File: src/rtl/seg_pkg.sv
// Shared seven-segment definitions: blank/glyph codes (active-low {g..a}), scroll FSM states, digit count.
package seg_pkg;

  localparam logic [6:0] SEG_BLANK = 7'h7F;
  localparam logic [6:0] GLYPH_0   = 7'h40;
  localparam logic [6:0] GLYPH_1   = 7'h79;
  localparam logic [6:0] GLYPH_2   = 7'h24;
  localparam logic [6:0] GLYPH_3   = 7'h30;
  localparam logic [6:0] GLYPH_C   = 7'h46;
  localparam logic [6:0] GLYPH_E   = 7'h06;
  localparam logic [6:0] GLYPH_H   = 7'h09;

  localparam int NUM_DIGITS = 6;

  typedef enum logic [1:0] {
    IDLE  = 2'd0,
    RUN   = 2'd1,
    PAUSE = 2'd2
  } state_t;

endpackage

File: src/rtl/seg_scroll_ctrl_if.sv
// Glyph-write, scroll-control and digit-drive bundle for seg_scroll_ctrl.
// Optional speed select exists only when SEG_SCROLL_SPEED_EN is defined.
interface seg_scroll_ctrl_if;
  logic       wr_en;
  logic [3:0] wr_addr;
  logic [6:0] wr_data;
  logic       wr_ready;
  logic [4:0] msg_len;
  logic       start;
  logic       stop;
  logic       pause;
  logic       dir;
`ifdef SEG_SCROLL_SPEED_EN
  logic [1:0] speed;
`endif
  logic [6:0] SEG1, SEG2, SEG3, SEG4, SEG5, SEG6;
  logic       busy;
  logic       step_tick;
  logic       wrap;

  modport master (
    output wr_en, wr_addr, wr_data, msg_len, start, stop, pause, dir,
`ifdef SEG_SCROLL_SPEED_EN
    output speed,
`endif
    input  wr_ready, SEG1, SEG2, SEG3, SEG4, SEG5, SEG6, busy, step_tick, wrap
  );

  modport slave (
    input  wr_en, wr_addr, wr_data, msg_len, start, stop, pause, dir,
`ifdef SEG_SCROLL_SPEED_EN
    input  speed,
`endif
    output wr_ready, SEG1, SEG2, SEG3, SEG4, SEG5, SEG6, busy, step_tick, wrap
  );
endinterface

File: src/rtl/seg_tick_div.sv
// Step-rate divider: o_tick is combinational, high in the last cycle of each (DIV+1)-cycle period while enabled.
// i_en low holds the count; i_clr restarts the period. SEG_SCROLL_SPEED_EN adds a 1x/2x/4x/8x speed shift.
module seg_tick_div #(
  parameter int DIV = 7
) (
  input  logic       i_clk,
  input  logic       i_rst_n,
  input  logic       i_en,
  input  logic       i_clr,
`ifdef SEG_SCROLL_SPEED_EN
  input  logic [1:0] i_speed,
`endif
  output logic       o_tick
);

  localparam int CW = (DIV > 0) ? $clog2(DIV + 1) : 1;

  logic [CW-1:0] r_cnt;
  logic [CW-1:0] w_term;

`ifdef SEG_SCROLL_SPEED_EN
  logic [1:0] r_speed;

  always_comb begin
    int v_per;
    v_per = (DIV + 1) >> r_speed;
    if (v_per < 1) v_per = 1;
    w_term = CW'(v_per - 1);
  end

  // Speed is captured only at period boundaries so a period is never cut short.
  always_ff @(posedge i_clk or negedge i_rst_n) begin
    if (!i_rst_n)             r_speed <= 2'd0;
    else if (i_clr || o_tick) r_speed <= i_speed;
  end
`else
  assign w_term = CW'(DIV);
`endif

  assign o_tick = i_en && (r_cnt == w_term);

  always_ff @(posedge i_clk or negedge i_rst_n) begin
    if (!i_rst_n)     r_cnt <= '0;
    else if (i_clr)   r_cnt <= '0;
    else if (o_tick)  r_cnt <= '0;
    else if (i_en)    r_cnt <= r_cnt + CW'(1);
  end

endmodule

File: src/rtl/seg_scroll_ctrl.sv
// Scrolls a 16-glyph buffer across SEG1..SEG6 (SEG1 rightmost); all outputs registered, frame changes on the tick edge.
// Writes accepted whenever wr_ready (not RUN); optional speed select under SEG_SCROLL_SPEED_EN.
module seg_scroll_ctrl
  import seg_pkg::*;
#(
  parameter int CLK_HZ  = 50000000,
  parameter int STEP_HZ = 1,
  parameter int MSG_MAX = 16
) (
  input  logic             CLK_50MHz,
  input  logic             Res,
  seg_scroll_ctrl_if.slave if_scroll
);

  localparam int DIV = CLK_HZ / STEP_HZ - 1;

  state_t     r_state, w_state;
  logic [4:0] r_len, w_len;
  logic [4:0] r_pos, w_pos;
  logic [6:0] r_buf [MSG_MAX];
  logic [6:0] w_buf [MSG_MAX];
  logic [6:0] r_seg [NUM_DIGITS];
  logic [6:0] w_seg [NUM_DIGITS];
  logic       r_busy, r_step_tick, r_wrap, r_wr_ready;
  logic       w_start_ok, w_wr_acc, w_div_en, w_div_clr, w_tick, w_wrap;

  assign w_start_ok = if_scroll.start && !if_scroll.stop &&
                      (if_scroll.msg_len != 5'd0) && (if_scroll.msg_len <= 5'(MSG_MAX));
  assign w_wr_acc   = if_scroll.wr_en && (r_state != RUN) &&
                      ({1'b0, if_scroll.wr_addr} < 5'(MSG_MAX));
  // stop and pause both outrank a tick in the same cycle.
  assign w_div_en   = (r_state == RUN) && !if_scroll.stop && !if_scroll.pause;

  seg_tick_div #(.DIV(DIV)) u_div (
    .i_clk   (CLK_50MHz),
    .i_rst_n (Res),
    .i_en    (w_div_en),
    .i_clr   (w_div_clr),
`ifdef SEG_SCROLL_SPEED_EN
    .i_speed (if_scroll.speed),
`endif
    .o_tick  (w_tick)
  );

  always_comb begin
    w_state   = r_state;
    w_div_clr = 1'b0;
    case (r_state)
      IDLE: begin
        if (w_start_ok) begin
          w_state   = RUN;
          w_div_clr = 1'b1;
        end
      end
      RUN: begin
        if (if_scroll.stop) begin
          w_state   = IDLE;
          w_div_clr = 1'b1;
        end else if (if_scroll.pause) begin
          w_state = PAUSE;
        end
      end
      PAUSE: begin
        if (if_scroll.stop) begin
          w_state   = IDLE;
          w_div_clr = 1'b1;
        end else if (!if_scroll.pause) begin
          w_state = RUN;
        end
      end
      default: begin
        w_state   = IDLE;
        w_div_clr = 1'b1;
      end
    endcase
  end

  always_comb begin
    w_len  = r_len;
    w_pos  = r_pos;
    w_wrap = 1'b0;
    if (r_state == IDLE) begin
      if (w_start_ok) begin
        w_len = if_scroll.msg_len;
        w_pos = if_scroll.dir ? (if_scroll.msg_len + 5'd4) : 5'd0;
      end
    end else if (if_scroll.stop) begin
      w_pos = 5'd0;
    end else if (w_tick) begin
      if (if_scroll.dir) begin
        if (r_pos == 5'd0) begin
          w_pos  = r_len + 5'd4;
          w_wrap = 1'b1;
        end else begin
          w_pos = r_pos - 5'd1;
        end
      end else begin
        if (r_pos == r_len + 5'd4) begin
          w_pos  = 5'd0;
          w_wrap = 1'b1;
        end else begin
          w_pos = r_pos + 5'd1;
        end
      end
    end
  end

  always_comb begin
    for (int i = 0; i < MSG_MAX; i++) w_buf[i] = r_buf[i];
    if (w_wr_acc) w_buf[if_scroll.wr_addr] = if_scroll.wr_data;
  end

  // Frame is built from next-state values so a write in PAUSE shows after one edge.
  always_comb begin
    logic [4:0] v_idx;
    v_idx = 5'd0;
    for (int k = 0; k < NUM_DIGITS; k++) begin
      w_seg[k] = SEG_BLANK;
      v_idx    = w_pos - 5'(k);
      if ((w_state != IDLE) && (w_pos >= 5'(k)) && (v_idx < w_len))
        w_seg[k] = w_buf[v_idx[3:0]];
    end
  end

  always_ff @(posedge CLK_50MHz or negedge Res) begin
    if (!Res) begin
      r_state     <= IDLE;
      r_len       <= 5'd0;
      r_pos       <= 5'd0;
      r_busy      <= 1'b0;
      r_step_tick <= 1'b0;
      r_wrap      <= 1'b0;
      r_wr_ready  <= 1'b1;
      for (int i = 0; i < MSG_MAX; i++)    r_buf[i] <= SEG_BLANK;
      for (int k = 0; k < NUM_DIGITS; k++) r_seg[k] <= SEG_BLANK;
    end else begin
      r_state     <= w_state;
      r_len       <= w_len;
      r_pos       <= w_pos;
      r_busy      <= (w_state != IDLE);
      r_step_tick <= w_tick;
      r_wrap      <= w_wrap;
      r_wr_ready  <= (w_state != RUN);
      r_buf       <= w_buf;
      r_seg       <= w_seg;
    end
  end

  assign if_scroll.SEG1      = r_seg[0];
  assign if_scroll.SEG2      = r_seg[1];
  assign if_scroll.SEG3      = r_seg[2];
  assign if_scroll.SEG4      = r_seg[3];
  assign if_scroll.SEG5      = r_seg[4];
  assign if_scroll.SEG6      = r_seg[5];
  assign if_scroll.busy      = r_busy;
  assign if_scroll.step_tick = r_step_tick;
  assign if_scroll.wrap      = r_wrap;
  assign if_scroll.wr_ready  = r_wr_ready;

endmodule

File: src/flat_wrapper.sv
// flat-port wrapper written by rule: the top's interface ports become plain ports
module seg_scroll_ctrl_flat import seg_pkg::*;
#(
  parameter int CLK_HZ  = 50000000,
  parameter int STEP_HZ = 1,
  parameter int MSG_MAX = 16
)
  (CLK_50MHz, Res, if_scroll_wr_en, if_scroll_wr_addr, if_scroll_wr_data, if_scroll_msg_len, if_scroll_start, if_scroll_stop, if_scroll_pause, if_scroll_dir, if_scroll_wr_ready, if_scroll_SEG1, if_scroll_SEG2, if_scroll_SEG3, if_scroll_SEG4, if_scroll_SEG5, if_scroll_SEG6, if_scroll_busy, if_scroll_step_tick, if_scroll_wrap);
  seg_scroll_ctrl_if if_scroll_i ();
  input  logic CLK_50MHz;
  input  logic Res;
  input wire logic [$bits(if_scroll_i.wr_en)-1:0] if_scroll_wr_en;
  input wire logic [$bits(if_scroll_i.wr_addr)-1:0] if_scroll_wr_addr;
  input wire logic [$bits(if_scroll_i.wr_data)-1:0] if_scroll_wr_data;
  input wire logic [$bits(if_scroll_i.msg_len)-1:0] if_scroll_msg_len;
  input wire logic [$bits(if_scroll_i.start)-1:0] if_scroll_start;
  input wire logic [$bits(if_scroll_i.stop)-1:0] if_scroll_stop;
  input wire logic [$bits(if_scroll_i.pause)-1:0] if_scroll_pause;
  input wire logic [$bits(if_scroll_i.dir)-1:0] if_scroll_dir;
  output wire logic [$bits(if_scroll_i.wr_ready)-1:0] if_scroll_wr_ready;
  output wire logic [$bits(if_scroll_i.SEG1)-1:0] if_scroll_SEG1;
  output wire logic [$bits(if_scroll_i.SEG2)-1:0] if_scroll_SEG2;
  output wire logic [$bits(if_scroll_i.SEG3)-1:0] if_scroll_SEG3;
  output wire logic [$bits(if_scroll_i.SEG4)-1:0] if_scroll_SEG4;
  output wire logic [$bits(if_scroll_i.SEG5)-1:0] if_scroll_SEG5;
  output wire logic [$bits(if_scroll_i.SEG6)-1:0] if_scroll_SEG6;
  output wire logic [$bits(if_scroll_i.busy)-1:0] if_scroll_busy;
  output wire logic [$bits(if_scroll_i.step_tick)-1:0] if_scroll_step_tick;
  output wire logic [$bits(if_scroll_i.wrap)-1:0] if_scroll_wrap;
  assign if_scroll_i.wr_en = if_scroll_wr_en;
  assign if_scroll_i.wr_addr = if_scroll_wr_addr;
  assign if_scroll_i.wr_data = if_scroll_wr_data;
  assign if_scroll_i.msg_len = if_scroll_msg_len;
  assign if_scroll_i.start = if_scroll_start;
  assign if_scroll_i.stop = if_scroll_stop;
  assign if_scroll_i.pause = if_scroll_pause;
  assign if_scroll_i.dir = if_scroll_dir;
  assign if_scroll_wr_ready = if_scroll_i.wr_ready;
  assign if_scroll_SEG1 = if_scroll_i.SEG1;
  assign if_scroll_SEG2 = if_scroll_i.SEG2;
  assign if_scroll_SEG3 = if_scroll_i.SEG3;
  assign if_scroll_SEG4 = if_scroll_i.SEG4;
  assign if_scroll_SEG5 = if_scroll_i.SEG5;
  assign if_scroll_SEG6 = if_scroll_i.SEG6;
  assign if_scroll_busy = if_scroll_i.busy;
  assign if_scroll_step_tick = if_scroll_i.step_tick;
  assign if_scroll_wrap = if_scroll_i.wrap;
  seg_scroll_ctrl #(.CLK_HZ(CLK_HZ), .STEP_HZ(STEP_HZ), .MSG_MAX(MSG_MAX)) u_core (.CLK_50MHz(CLK_50MHz), .Res(Res), .if_scroll(if_scroll_i));
endmodule
File: config.mk
export PLATFORM = ihp-sg13g2
export DESIGN_NAME = seg_scroll_ctrl_flat
export DESIGN_NICKNAME = d
export VERILOG_FILES = /design/src/rtl/seg_pkg.sv /design/src/rtl/seg_scroll_ctrl_if.sv /design/src/rtl/seg_tick_div.sv /design/src/rtl/seg_scroll_ctrl.sv /design/src/flat_wrapper.sv
export SDC_FILE = /design/constraint.sdc
export NUM_CORES = 1
export LEC_CHECK = 0
export ABC_CLOCK_PERIOD_IN_PS = 3000
export BUFFER_PORTS_ARGS = -buffer_cell sg13g2_buf_2
export CAP_MARGIN = 20
export CORE_MARGIN = 18
export CORE_UTILIZATION = 35
export CTS_BUF_LIST = sg13g2_buf_4
export CTS_CLUSTER_SIZE = 8
export DETAILED_ROUTE_END_ITERATION = 12
export SLEW_MARGIN = 20
export SYNTH_ARGS = -nofsm -noshare
export SYNTH_HDL_FRONTEND = slang
export SYNTH_SLANG_ARGS = --single-unit
File: constraint.sdc
create_clock -name CLK_50MHz -period 3 [get_ports CLK_50MHz]
set_input_delay 0.6 -clock CLK_50MHz [delete_from_list [all_inputs] [get_ports CLK_50MHz]]
set_output_delay 0.6 -clock CLK_50MHz [all_outputs]
set_load 0.01 [all_outputs]
## Word level (Yosys, flattened, before mapping)

Index checks and enable logic that the tools add are counted.

- Mux-type cells: 56
- Equal/unequal tests: 6
- Reductions and logical operators: 27
- Bitwise gates (word level): 7
- Magnitude comparators: 20
- Add/subtract/negate cells: 10

Operators by type and width:

| cell | number |
|---|---|
| $bmux W7 S4 | 6 |
| $mux W7 | 19 |
| $bwmux W112 | 1 |
| $mux W112 | 1 |
| $mux W26 | 3 |
| $mux W5 | 10 |
| $ge A5 B5 Y1 const B | 7 |
| $not A4 Y5 | 7 |
| $lt A5 B5 Y1 | 6 |
| $demux W7 S4 | 1 |
| $add A26 B1 Y26 const B | 1 |
| $eq A26 B26 Y1 const B | 1 |
| $logic_and A1 B1 Y1 | 19 |
| $add A5 B3 Y5 const B | 2 |
| $ge A5 B2 Y1 const B | 2 |
| $ge A5 B3 Y1 const B | 2 |
| $mux W2 | 5 |
| $sub A5 B1 Y5 const B | 2 |
| $sub A5 B2 Y5 const B | 2 |
| $sub A5 B3 Y5 const B | 2 |
| $mux W1 | 8 |
| $pmux W2 S3 | 1 |
| $add A5 B1 Y5 const B | 1 |
| $eq A5 B5 Y1 | 1 |
| 14 further kinds | 16 |

- Register bits: 196
- Bits of input ports: 23
- Output and inout port bits: 46
- Word-level logic and storage cells: 156

## Logic depth before layout (Yosys ltp)

- Word-level depth: 13
- Mapped depth: 20
- Gate-level depth less buffers: 14

## Cells and area by module

From an unflattened synthesis, not the netlist that was laid out.

- Cell total of the unflattened synthesis: 1671
- Area, all modules: 25865.8 um2

By module, submodules not included:

| module | cells an instance | sequential area each (um2) | times used | area an instance (um2) |
|---|---|---|---|---|
| seg_scroll_ctrl | 1513 | 8328.1 | 1 | 23263.9 |
| seg_tick_div | 158 | 1273.7 | 1 | 2601.8 |

## Worst setup path after synthesis

Ideal clock, no wire load.

- Path kind: input port to flip-flop
- Start point: in if_scroll_msg_len[3]
- End point: reg u_core.r_seg, in the netlist u_core.if_scroll.SEG4[3]
- Setup time: 0.121 ns
- Slack: 0.526 ns
- Data required time: 2.879 ns
- Buffers on the path: 2
- Data arrival time: 2.353 ns
- Stages: 12
- Path through: nor4_2 -> xnor2_1 -> nand4_1 -> a21o_1 -> and3_2 -> inv_4 -> buf_16 -> xnor2_1 -> buf_2 -> mux4_1 -> mux4_1 -> nor2_1

- Longest elaborated chain between the ends: 11
- Elaborated cells on any way between the ends: 23
- Those cells by class: 2 x add/sub; 3 x order compare; 11 x mux; 1 x bitwise; 6 x reduce/logical

Ends and longest elaborated chain:

| what | RTL line | text |
|---|---|---|
| start: declaration | flat_wrapper.sv:15 | `input wire logic [$bits(if_scroll_i.msg_len)-1:0] if_scroll_msg_len;` |
| parallel branches: the longest is 10 deep, another holds $add A5 B3 Y5 | n/a |  |
| $mux W7 * | seg_scroll_ctrl.sv:120 | `if ((w_state != IDLE) && (w_pos >= 5'(k)) && (v_idx < w_len))` |
| end signal: assignment | seg_scroll_ctrl.sv:145 | `r_seg <= w_seg;` |
| end: declaration | seg_scroll_ctrl.sv:22 | `logic [6:0] r_seg [NUM_DIGITS];` |

Mark *: on every way between the ends. The select of a mux whose other input is x is not followed.
A chain may end at the register's enable or synchronous reset.

## Worst setup path in the final report

- Start point: reg u_core.r_len[2]
- End point: reg u_core.r_seg, in the netlist u_core.if_scroll.SEG1[3]

- Longest elaborated chain between the ends: 12
- Elaborated cells on any way between the ends: 17
- Those cells by class: 1 x add/sub; 1 x order compare; 1 x eq/ne; 12 x mux; 1 x bitwise; 1 x reduce/logical

Ends and longest elaborated chain:

| what | RTL line | text |
|---|---|---|
| start: declaration | seg_scroll_ctrl.sv:18 | `logic [4:0] r_len, w_len;` |
| start signal: assignment | seg_scroll_ctrl.sv:138 | `r_len <= w_len;` |
| $add A5 B3 Y5 | seg_scroll_ctrl.sv:92, seg_scroll_ctrl.sv:98 |  |
| $eq A5 B5 Y1 | seg_scroll_ctrl.sv:98 | `if (r_pos == r_len + 5'd4) begin` |
| $mux W5 | seg_scroll_ctrl.sv:98 |  |
| $mux W5 | seg_scroll_ctrl.sv:90 | `if (if_scroll.dir) begin` |
| $mux W5 | seg_scroll_ctrl.sv:89 | `end else if (w_tick) begin` |
| $mux W5 | seg_scroll_ctrl.sv:87 | `end else if (if_scroll.stop) begin` |
| $mux W5 | seg_scroll_ctrl.sv:82 | `if (r_state == IDLE) begin` |
| $not A4 Y5 (implied by the code) | seg_scroll_ctrl.sv:121 | `w_seg[k] = w_buf[v_idx[3:0]];` |
| $bmux W7 S4 | seg_scroll_ctrl.sv:121 |  |
| $mux W7 (implied by the code) (2 in series) | seg_scroll_ctrl.sv:121 |  |
| $mux W7 * | seg_scroll_ctrl.sv:120 |  |

Mark *: on every way between the ends. The rest lies on a longest branch, timed or not. The select of a mux whose other input is x is not followed.

==> flow_metrics.tcl <==
set metrics [dict create \
    cts_resized 0 \
    die_w_um 296.5 \
    final_cell_mix "dfrbpq_1, buf_1, nor2_1" \
    dr.max_layer_used "Metal5" \
    detailed_place_hpwl_um 44040 \
    antenna_found_initial 0 \
    place_ws_ns 0.09965 \
    wl_per_cell_um 32.15 \
    clock_path_buffers 3 \
    synth_xor_xnor_area_share 0.02077 \
    start_util 0.3553 \
    clock_skew_ns 0.01522 \
    numCtsBuffers 49 \
    synth_fp_nets 1547 \
    synth_top_area_share 0.4041 \
    syn_area_per_cell_um2 15.59 \
    gp_congestion 0.5122 \
    start_kind "flip-flop" \
    worstPathArrival_ns 2.92 \
    hold_ws_ns 0.3131 \
    fp-row-count 68 \
    ys_seq_area_frac 0.4041 \
    max-cap-violations 0 \
    overflow 0 \
    p_per_area_mw_per_mm2 331.5 \
    cts-root-buf "buf_4" \
    critical_path_class "flip-flop to flip-flop" \
    dieArea_mm2 0.08794 \
    synth_compound_area_frac 0.1333 \
    p_leak_uw 2.710 \
    end_kind "flip-flop" \
    maxSlewHeadroom 0.7873 \
    wl_metal4_um 1774 \
    boundaryPins 69 \
    synthTopCellsByArea "dfrbpq_1, mux4_1, o21ai_1, nor2_1, nand2_1" \
    clkLatencyLatePin_ns 0.41 \
    via_per_inst 6.828 \
    slew_viol_final 0 \
    finalNetCount 1721 \
    synth_seq_cells 196 \
    detail-route-antenna-nets 0 \
    drt_iter0_drc 847 \
    ctsHoldBuffers 0 \
    metal3WireLength_um 25420 \
    num_vias 11610 \
    cts_setup_buffers 0 \
    critPathRequiredTime_ns 3.29 \
    clock-sinks 196 \
    hold_violations 0 \
    finalPower_uw 8371 \
    drive_above_1_share 0.1071 \
    syn_to_final_growth_pct 6.292 \
    diodes 0 \
    ir_worst_vdd_mv 4.152 \
    synth_comb_area_leader "simple AND/OR/NAND/NOR gates" \
    drt_wl_total_um 54660 \
    setup_slack_ns 0.3704 \
    cp_max_fo 8 \
    dp.cells 1647 \
    coreArea_mm2 0.06687 \
    rsz0062_at_grt "false" \
    tap_cells 0 \
    grt_usage 0.08039 \
    dr.pass1.iters 5 \
    finalSetupViolCount 0 \
    max_freq_ghz 0.3803 \
    wl_metal2_um 27370 \
    synth_top_cell_by_area "dfrbpq_1" \
    fill_cells 4235 \
    io_buffers 68 \
    min_path_type "flip-flop to flip-flop" \
    synth-simple-area-share 0.2010 \
    muxShareOfSynthArea 0.1451 \
    die_y_um 296.5 \
    ys.flop_type "dfrbpq_1" \
    drc_errors 0 \
    htree_levels 5 \
    synthDistinctLibCells 40 \
    grt_max_degree 17 \
    layout_commonest_cell "dfrbpq_1" \
    post-route-period-util 0.8765 \
    tns_ns 0 \
    syn_inst 1524 \
    grt_pass1_wl_um 83320 \
    period_minus_slack_ns 2.630 \
    tritoncts "done" \
    first_global_vias 11680 \
    violations "fanout limit" \
    drv_fanout 1 \
    worst_slew_pin_slew_ns 0.5333 \
    clk_pin_slew_ns 0.05 \
    outcome "complete, but fails checks" \
    ys_warn_count 1 \
    synth_area_mm2 0.02376 \
    final_cell_count_no_fill 1700 \
]
==> metrics by stage <==
stage	util	instance area (µm²)
5_1_grt	0.3777	25250
4_1_cts	0.3777	25250
3_3_place_gp	0.3667	24520
3_5_place_dp	0.3667	24520
2_1_floorplan	-	23760
6_report	0.3777	25250
==> registers in the layout (all words and copies together), names as in the netlist, 7 cells and up <==
register	cells
u_core.if_scroll.SEG5	7
u_core.if_scroll.SEG6	7
u_core.if_scroll.SEG4	7
u_core.if_scroll.SEG2	7
u_core.u_div.r_cnt	26
u_core.r_buf	112
u_core.if_scroll.SEG1	7
u_core.if_scroll.SEG3	7
==> path summary, 6_finish.rpt <==
kind / cells past startpoint / from / to / slack, ns
setup / recovery: 15 / u_core.r_len[2] / u_core.if_scroll.SEG1[3] / 0.37
hold / removal: 1 / u_core.u_div.r_cnt[25] / u_core.u_div.r_cnt[25] / 0.31
setup reg to reg: 15 / u_core.r_len[2] / u_core.if_scroll.SEG1[3] / 0.37
max in group asynchronous: 5 / Res / u_core.r_buf[42] / 1.67
min in group asynchronous: 1 / Res / u_core.r_buf[110] / 0.47
hold reg to reg: 1 / u_core.u_div.r_cnt[25] / u_core.u_div.r_cnt[25] / 0.31
==> power by group <==
group | internal, µW | switching [µW]
clock | 604 | 660
combinational | 1340 | 1650
sequential | 4020 | 84.4
total | 5970 | 2400
==> cell type report <==
class                      count  area (µm²)  share of cell area
multi-input combinational   1044       11880              0.4706
inverter                     131       753.0             0.02982
clock inverter                 4       21.77           0.0008621
clock buffer                  49       711.2             0.02816
sequential                   196        9602              0.3802
timing repair buffer         276        2283             0.09038
==> logic make-up (layout without fill, tap and decap cells) <==
| kind of cell | Yosys count | count (layout) |
|---|---|---|
| compound gates | 331 | 331 |
| mux | 113 | 113 |
| buf+inv | 284 | 460 |
| flops | 196 | 196 |
| simple gates | 566 | 566 |
| xor+xnor | 34 | 34 |
==> synthesized netlist by cell type, types with 23 or more instances <==
| master | instances |
|---|---|
| mux4_1 | 70 |
| buf_1 | 84 |
| buf_2 | 39 |
| nand4_1 | 23 |
| a21oi_1 | 113 |
| nor3_1 | 26 |
| nand2_1 | 156 |
| inv_1 | 125 |
| or2_1 | 45 |
| a22oi_1 | 28 |
| o21ai_1 | 165 |
| nor2b_1 | 35 |
| nand3_1 | 32 |
| dfrbpq_1 | 196 |
| nor2_1 | 166 |
| mux2_1 | 43 |
==> worst max-delay path: stages, from the launching register on <==
cell and delay (ns):
dfrbpq_1 0.28, xor2_1 0.18, a221oi_1 0.25, or4_1 0.22, nand4_1 0.20, and2_1 0.21, inv_4 0.10, buf_8 0.11
buf_2 0.14, buf_1 0.16, nand2_1 0.07, o21ai_1 0.09, mux2_1 0.17, a21oi_1 0.08, o21ai_1 0.20, nor3_1 0.07
==> routing by layer <==
layer   vias to the layer above  GRT usage
Metal1                     5733          -
Metal2                     5527     0.1910
Metal3                      332     0.1342
Metal4                       16   0.002182
Metal5                        -          0
Note: power is estimated with default switching activity, not from simulation.
